===== config.mk =====
export PLATFORM = asap7
export DESIGN_NAME = regblock_window_acc
export DESIGN_NICKNAME = d
export VERILOG_FILES = /design/src/rtl/regblock_window_acc.sv
export SDC_FILE = /design/constraint.sdc
export NUM_CORES = 1
export LEC_CHECK = 0
export BUFFER_PORTS_ARGS = -buffer_cell BUFx2_ASAP7_75t_R
export CAP_MARGIN = 10
export CORE_MARGIN = 1
export CORE_UTILIZATION = 50
export CORNER = TC
export CTS_BUF_LIST = BUFx16f_ASAP7_75t_R
export DETAILED_ROUTE_END_ITERATION = 8
export PLACE_DENSITY = 0.7
export SYNTH_ARGS = -nofsm -noshare
export SYNTH_HDL_FRONTEND = slang
export SYNTH_SLANG_ARGS = --single-unit

===== constraint.sdc =====
# times in ps, capacitances in fF
create_clock -name clk -period 570 [get_ports clk]
set_input_delay 85.5 -clock clk [delete_from_list [all_inputs] [get_ports clk]]
set_output_delay 85.5 -clock clk [all_outputs]
set_load 1 [all_outputs]

===== src/rtl/regblock_window_acc.sv =====
// Groups enabled q samples into windows of WINDOW samples and queues a
// {sum, max, seq} record per window in a small FIFO behind a valid/ready port.
module regblock_window_acc #(
   parameter int WIDTH  = 32,
   parameter int WINDOW = 4,
   parameter int ACC_W  = 40,
   parameter int DEPTH  = 2
) (
   input  logic             clk,
   input  logic             rst,
   input  logic             en,
   input  logic [WIDTH-1:0] q,
   output logic             out_valid,
   input  logic             out_ready,
   output logic [ACC_W-1:0] out_sum,
   output logic [WIDTH-1:0] out_max,
   output logic [7:0]       out_seq,
   output logic [7:0]       drop_cnt,
   output logic             busy
);

   localparam int CW = $clog2(WINDOW);
   localparam int PW = (DEPTH > 1) ? $clog2(DEPTH) : 1;
   localparam int NW = $clog2(DEPTH + 1);
   localparam int RW = ACC_W + WIDTH + 8;
   localparam logic [CW-1:0] LAST     = CW'(WINDOW - 1);
   localparam logic [NW-1:0] FULL     = NW'(DEPTH);
   localparam logic [PW-1:0] PTR_LAST = PW'(DEPTH - 1);

   typedef enum logic {IDLE, ACC} state_t;

   // Handshake: a record transfers on a rising edge where out_valid && out_ready;
   // the head record and out_valid are held until that transfer happens.
   typedef struct packed {
      state_t        state;
      logic [CW-1:0] count;
   } dbg_t;

   state_t           state, state_n;
   logic [CW-1:0]    count, count_n;
   logic [ACC_W-1:0] sum_r, sum_n;
   logic [WIDTH-1:0] max_r, max_n, upd_max;
   logic [7:0]       seq_r;
   logic [7:0]       drop_r;
   logic             push, pop, push_ok;
   logic [RW-1:0]    rec_n;
   dbg_t             dbg;

   logic [RW-1:0]    mem [DEPTH];
   logic [PW-1:0]    rd_ptr, wr_ptr;
   logic [NW-1:0]    fcnt;
   logic [RW-1:0]    last_rec;
   logic [RW-1:0]    head;

   assign dbg.state = state;
   assign dbg.count = count;
   assign upd_max   = (q > max_r) ? q : max_r;

   always_ff @(posedge clk) begin
      if (rst) begin
         state <= IDLE;
         count <= '0;
         sum_r <= '0;
         max_r <= '0;
      end else begin
         state <= state_n;
         count <= count_n;
         sum_r <= sum_n;
         max_r <= max_n;
      end
   end

   always_comb begin
      state_n = state;
      count_n = count;
      sum_n   = sum_r;
      max_n   = max_r;
      push    = 1'b0;
      rec_n   = '0;
      case (state)
         IDLE: begin
            if (en) begin
               state_n = ACC;
               sum_n   = ACC_W'(q);
               max_n   = q;
               count_n = CW'(1);
            end
         end
         ACC: begin
            if (en) begin
               if (dbg.count == LAST) begin
                  push    = 1'b1;
                  rec_n   = {sum_r + ACC_W'(q), upd_max, seq_r};
                  state_n = IDLE;
                  count_n = '0;
                  sum_n   = '0;
                  max_n   = '0;
               end else begin
                  sum_n   = sum_r + ACC_W'(q);
                  max_n   = upd_max;
                  count_n = count + CW'(1);
               end
            end
         end
         default: state_n = IDLE;
      endcase
   end

   // A full FIFO still accepts a push when the head leaves on the same edge.
   assign pop     = (fcnt != '0) && out_ready;
   assign push_ok = push && ((fcnt != FULL) || pop);

   always_ff @(posedge clk) begin
      if (rst) begin
         for (int i = 0; i < DEPTH; i++) mem[i] <= '0;
         rd_ptr   <= '0;
         wr_ptr   <= '0;
         fcnt     <= '0;
         last_rec <= '0;
         seq_r    <= '0;
         drop_r   <= '0;
      end else begin
         if (push_ok) begin
            mem[wr_ptr] <= rec_n;
            wr_ptr      <= (wr_ptr == PTR_LAST) ? '0 : wr_ptr + PW'(1);
         end
         if (pop) begin
            last_rec <= mem[rd_ptr];
            rd_ptr   <= (rd_ptr == PTR_LAST) ? '0 : rd_ptr + PW'(1);
         end
         case ({push_ok, pop})
            2'b10:   fcnt <= fcnt + NW'(1);
            2'b01:   fcnt <= fcnt - NW'(1);
            default: fcnt <= fcnt;
         endcase
         if (push) seq_r <= seq_r + 8'd1;
         if (push && !push_ok && (drop_r != 8'hFF)) drop_r <= drop_r + 8'd1;
      end
   end

   // With the FIFO empty the outputs keep showing the last record consumed.
   assign head      = (fcnt != '0) ? mem[rd_ptr] : last_rec;
   assign out_sum   = head[RW-1 -: ACC_W];
   assign out_max   = head[WIDTH+7 -: WIDTH];
   assign out_seq   = head[7:0];
   assign out_valid = (fcnt != '0);
   assign drop_cnt  = drop_r;
   assign busy      = (dbg.state == ACC) || out_valid;

endmodule


**After elaboration in Yosys (flattened, before gate mapping)**

Memories as Yosys holds them, arrays and structs flattened. A register that Yosys moved wholly into a read port is not among the register bits.
Cells that the tools add are included.

- Register bits after elaboration: 175
- RAM bits: 160
- Input bits: 36
- Output and inout port bits: 90
- Logic and storage cells: 76
- Memories kept: 1

- Add/sub/neg operators: 8
- Magnitude comparators: 1
- Eq/ne operators: 7
- Multiplexer cells: 37
- Bitwise logic cells: 1
- Reductions and logical operators: 11

Memories:

| name | words | bits a word | rd ports | clocked after Yosys merged registers in | wr ports | RTL line | RTL |
|---|---|---|---|---|---|---|---|
| mem | 2 | 80 | 1 | 1 | 2 | 49 | `logic [RW-1:0] mem [DEPTH];` |

Operators with widths:

| operator | number |
|---|---|
| 80-bit two-way mux | 5 |
| 32-bit two-way mux | 4 |
| 40-bit two-way mux | 3 |
| 40-bit case mux with 2 select lines | 1 |
| 80-bit OR reduction | 1 |
| 32-bit case mux with 2 select lines | 1 |
| 40-bit by 32-bit adder with 40-bit output | 1 |
| 32-bit > comparator | 1 |
| 1-bit two-way mux | 17 |
| 8-bit by 1-bit adder with 8-bit output (second input constant) | 2 |
| 8-bit inequality test (second input constant) | 1 |
| 2-bit case mux with 2 select lines | 2 |
| 2-bit two-way mux | 3 |
| 2-bit inequality test (second input constant) | 3 |
| 2-bit by 1-bit adder with 2-bit output (second input constant) | 2 |
| 2-bit equality test (second input constant) | 2 |
| 1-bit logical AND | 4 |
| 2-bit nonzero test | 2 |
| 1-bit adder (second input constant) | 2 |
| 2-bit by 1-bit equality test with 1-bit output (second input constant) | 1 |
| 1-bit logical OR | 2 |
| 1-bit case mux with 2 select lines | 1 |
| 2-bit AND reduction | 1 |
| 2-bit by 1-bit subtractor with 2-bit output (second input constant) | 1 |
| 2 further kinds | 2 |

**Depth between registers and ports, before layout**

- Word-level depth: 10
- Mapped depth: 14
- Depth with buffers taken out: 13

**Worst setup path before layout**

Ideal clock, no wire load.

- Path kind: input to register
- From: input port q[0]
- To: memory mem[0][70] (netlist bit)
- Library setup time: 20.1 ps
- Data arrival time: 466.4 ps
- Data required time: 549.9 ps
- Setup slack: 83.4 ps
- Stages on the path: 14
- Buffers on the path: 2
- Path through: BUFx2 > AND2x2 > FAx1 > INVx1 > MAJx2 > MAJx2 > AO21x1 > AO21x1 > AO22x2 > AO221x1 > BUFx3 > AO221x1 > XNOR2x1 > OAI22x1

RTL lines:

| item | RTL line | RTL |
|---|---|---|
| start: declaration | 12 | `input logic [WIDTH-1:0] q,` |
| end: declaration | 49 |  |

**Final worst setup path**

- From: register fcnt[0]
- To: output port out_sum[1]

- Word-level cells in the longest chain between the ends: 2

Ends and longest elaborated chain:

| item | RTL line | RTL |
|---|---|---|
| start: declaration | 51 | `logic [NW-1:0] fcnt;` |
| start signal: assignment | 132 | `2'b10: fcnt <= fcnt + NW'(1);` |
| start signal: assignment | 133 | `2'b01: fcnt <= fcnt - NW'(1);` |
| start signal: assignment | 134 | `default: fcnt <= fcnt;` |
| 2-bit nonzero test | 142 | `assign head = (fcnt != '0) ? mem[rd_ptr] : last_rec;` |
| 80-bit two-way mux | 142 |  |
| end: declaration | 15 | `output logic [ACC_W-1:0] out_sum,` |

No other way between the ends.

==> key figures <==
Timing
  • Fin worst setup slack: 92.1 ps
  • Hold Violations, Final: 0
  • Unrepaired setup endpoints after global routing: false
  • Fmax: about 2100 MHz
  • Minimum clock period: 478 ps
  • Final TNS setup: 0 ps
  • Final Skew: 8.09 ps
  • Hold slack: 52.5 ps
  • Final Setup Violations: 0
  • Worst-Margin Slew: 230 ps
  • Crit share post-route: about 84%
  • Slew HR: 28.0%
  • Final slew viol count: 0

Floorplan
  • Die Area: 651 µm²
  • Rows: 86
  • Die width: 25.5 µm
  • DIE HEIGHT: 25.5 µm
  • Core Area: about 540 µm²
  • Starting Density: 50.8%
  • Num ports: 126

Yosys
  • XOR/XNOR share of the synthesized area: between 5 and 6%
  • Cell variety after synth: 43
  • Post-synthesis simple-gate area fraction: around 22%
  • Cell count after synthesis: 2160
  • Compound-Gate Fraction of Synth Area: 28.5%
  • Register area share after synthesis: approximately 35%
  • Syn_area_per_cell: approximately 0.13 µm²
  • #FFs+latches synth: 336
  • Fraction of the mapped netlist area in adder cells: 1.50%
  • Synthesized net count: 2197
  • Largest family of logic cells by synthesized area: compound AO/OA/AOI/OAI gates
  • Post-Syn Area: between 200 and 300 µm²
  • Synthesis Warnings: 1

Final layout
  • Commonest non-fill, non-tap cell in the layout: DFFHQNx1
  • Fraction of layout cells with a size suffix above 1: 34.7%
  • Antenna diodes: 0
  • Layout Cells excl Fill: 2354
  • Nets: 2207
  • Final Core Density: 52.9%
  • Register Area: a little under 100 µm²
  • Most frequent cells in the layout: DFFHQNx1 (335), AO21x1 (235), NAND2x1 (219)
  • Layout area overhead: 4.19%
  • Multi-input logic area: 158 µm²
  • Filler Cells Inserted: 2773

CTS
  • H-Tree Depth: 1
  • Clock sinks: 336
  • CTS Buf Count: 19
  • Hold Buf Count CTS: 0
  • Clk buf depth: 3
  • Post-CTS sizing: 0
  • TritonCTS clock tree: done
  • Clock root buffer: BUFx16f
  • Clk slew on worst S/H paths: 17 ps
  • Post-CTS setup buffer count: 0
  • Worst skew pair latency: approximately 73 ps

Power
  • Cell Pwr Density: 5210 nW/µm²
  • Worst vdd ir: 0.00234 V
  • Pleak: 277 nW

Outcome
  • Status: finished, final reports clean

Setup path
  • Worst R2R Start: sum_r[0]$_SDFFE_PP0P_
  • CP max-delay cell: DFFHQNx1
  • Critical path's top delay family: simple AND/OR/NAND/NOR gates
  • Worst path required time: 485 ps
  • CP Capture Type: output port
  • Crit path from: fcnt[0]$_SDFFE_PP0P_
  • Startpoint types: flip-flop
  • Crit path kind: reg2out
  • Critical Path Max Stage Delay: 75 ps
  • Worst path arrival time: 392 ps
  • Maximum fanout along the worst path: 80
  • CP bufs+invs: 2
  • CP Cell Sequence: NAND2x1 -> BUFx6f -> NOR2x1 -> AO21x1 -> BUFx2

Global route
  • Largest net degree at the start of global routing: 134
  • Global-route wire length before repair: around 8900 µm
  • GRT Residual Overflow: 0
  • Total GRT Usage: a little over a tenth
  • Vias in the first global route: 16700

Drt
  • Final ANT Viol Nets: 0
  • Drt via density: 8.15
  • M4 wire length: 565 µm
  • WL/cell: ~2.5 µm
  • Post-route DRC violation count: 0
  • DR iter-0 viols: 521
  • DRT M2 WL: 2510 µm
  • Vias: ~19000
  • Final WL: slightly below 6000 µm
  • First drt pass iteration count: 4
  • Wire length on M3: approximately 2600 µm

Place
  • IO buf count: 125
  • DP Wirelength: 4090 µm
  • Post-Place Worst Slack: 58.2 ps
  • RD Place Congestion: 0.595
  • Inst Count DP: 2321

Min path
  • Hold Crit Class: reg2reg
  • Min-delay src: mem[1][62]$_SDFFCE_PN0P_

Flow run
  • Max-cap violation count: 0
==> worst paths after layout <==
check | endpoint | slack [ps] | cells after the start
max | out_sum[1] | 92 | 5
max reg2reg | mem[0][70]$_SDFFCE_PN0P_ | 94 | 13
min reg2reg | mem[1][62]$_SDFFCE_PN0P_ | 53 | 1
min | mem[1][62]$_SDFFCE_PN0P_ | 53 | 1
==> cell families (layout without fill, tap and decap cells) <==
family	Yosys count	count (layout)
adders and majority gates	31	31
DFF	336	336
xor gates and xnor gates	96	96
AOI/OAI and AO/OA	718	718
buffers and inverters	326	348
and+or+nand+nor	653	653
==> stage by stage <==
stage / instance area (µm²) / total power [mW]
finish: 288 / 1.50
global route: 288 / 1.53
CTS: 288 / 1.50
detailed placement: 281 / 1.02
global placement: 281 / 1.02
floorplan: 276 / 0.989
==> cells in the mapped netlist, drive strengths merged <==
| cell type | count | area [µm²] |
|---|---|---|
| AOI221 | 4 | 0.816 |
| AOI21 | 19 | 2.22 |
| OR4 | 6 | 0.612 |
| AND2 | 98 | 10.2 |
| INV | 160 | 7.00 |
| OA222 | 2 | 0.350 |
| XOR2 | 36 | 5.79 |
| OA211 | 156 | 18.2 |
| AO32 | 6 | 0.700 |
| OA21 | 143 | 14.6 |
| AO221 | 14 | 2.04 |
| OR3 | 40 | 3.50 |
| AO21 | 237 | 20.7 |
| OR5 | 1 | 0.117 |
| AO33 | 1 | 0.146 |
| OR2 | 33 | 2.89 |
| AND5 | 3 | 0.350 |
| AND3 | 33 | 2.90 |
| NOR2 | 201 | 17.6 |
| FA | 1 | 0.204 |
| AND4 | 15 | 1.53 |
| AOI211 | 5 | 0.875 |
| BUF | 166 | 13.5 |
| AO222 | 1 | 0.175 |
| XNOR2 | 60 | 9.64 |
| DFFHQN | 336 | 98.0 |
| NAND3 | 4 | 0.642 |
| OAI22 | 79 | 11.5 |
| OA22 | 6 | 0.875 |
| AO22 | 17 | 2.25 |
| MAJ | 30 | 3.94 |
| OAI21 | 27 | 3.15 |
| AO211 | 1 | 0.233 |
| NAND2 | 219 | 19.2 |
==> where the power goes <==
group / switching (mW) / internal [mW] / total [mW]
registers: 0.0141 / 0.714 / 0.728
clock network: 0.247 / 0.250 / 0.497
logic: 0.151 / 0.123 / 0.274
==> layer usage <==
layer / share of wire [%] / track usage (%)
M7: 0 / 0
M6: 0 / 0
M5: 2.1 / 1.57
M4: 9.7 / 2.03
M3: 45 / 19.7
M2: 43 / 27.9
==> sequential cells by signal, indices dropped and copies added, names as in the netlist, named ones only <==
register	flops
count	2
drop_cnt	8
fcnt	2
last_rec	80
max_r	32
mem	160
rd_ptr	1
seq_r	8
state	1
sum_r	40
wr_ptr	1
==> final cells by class <==
type / instances / share of cell area, %
Clock buffer: 20 / 2.23
Clock inverter: 13 / 0.370
Inverter: 160 / 2.45
Multi-Input combinational cell: 1498 / 54.8
Sequential cell: 336 / 34.0
Tap cell: 172 / 1.74
Timing Repair Buffer: 155 / 4.34
Note: power is estimated with default switching activity, not from simulation.
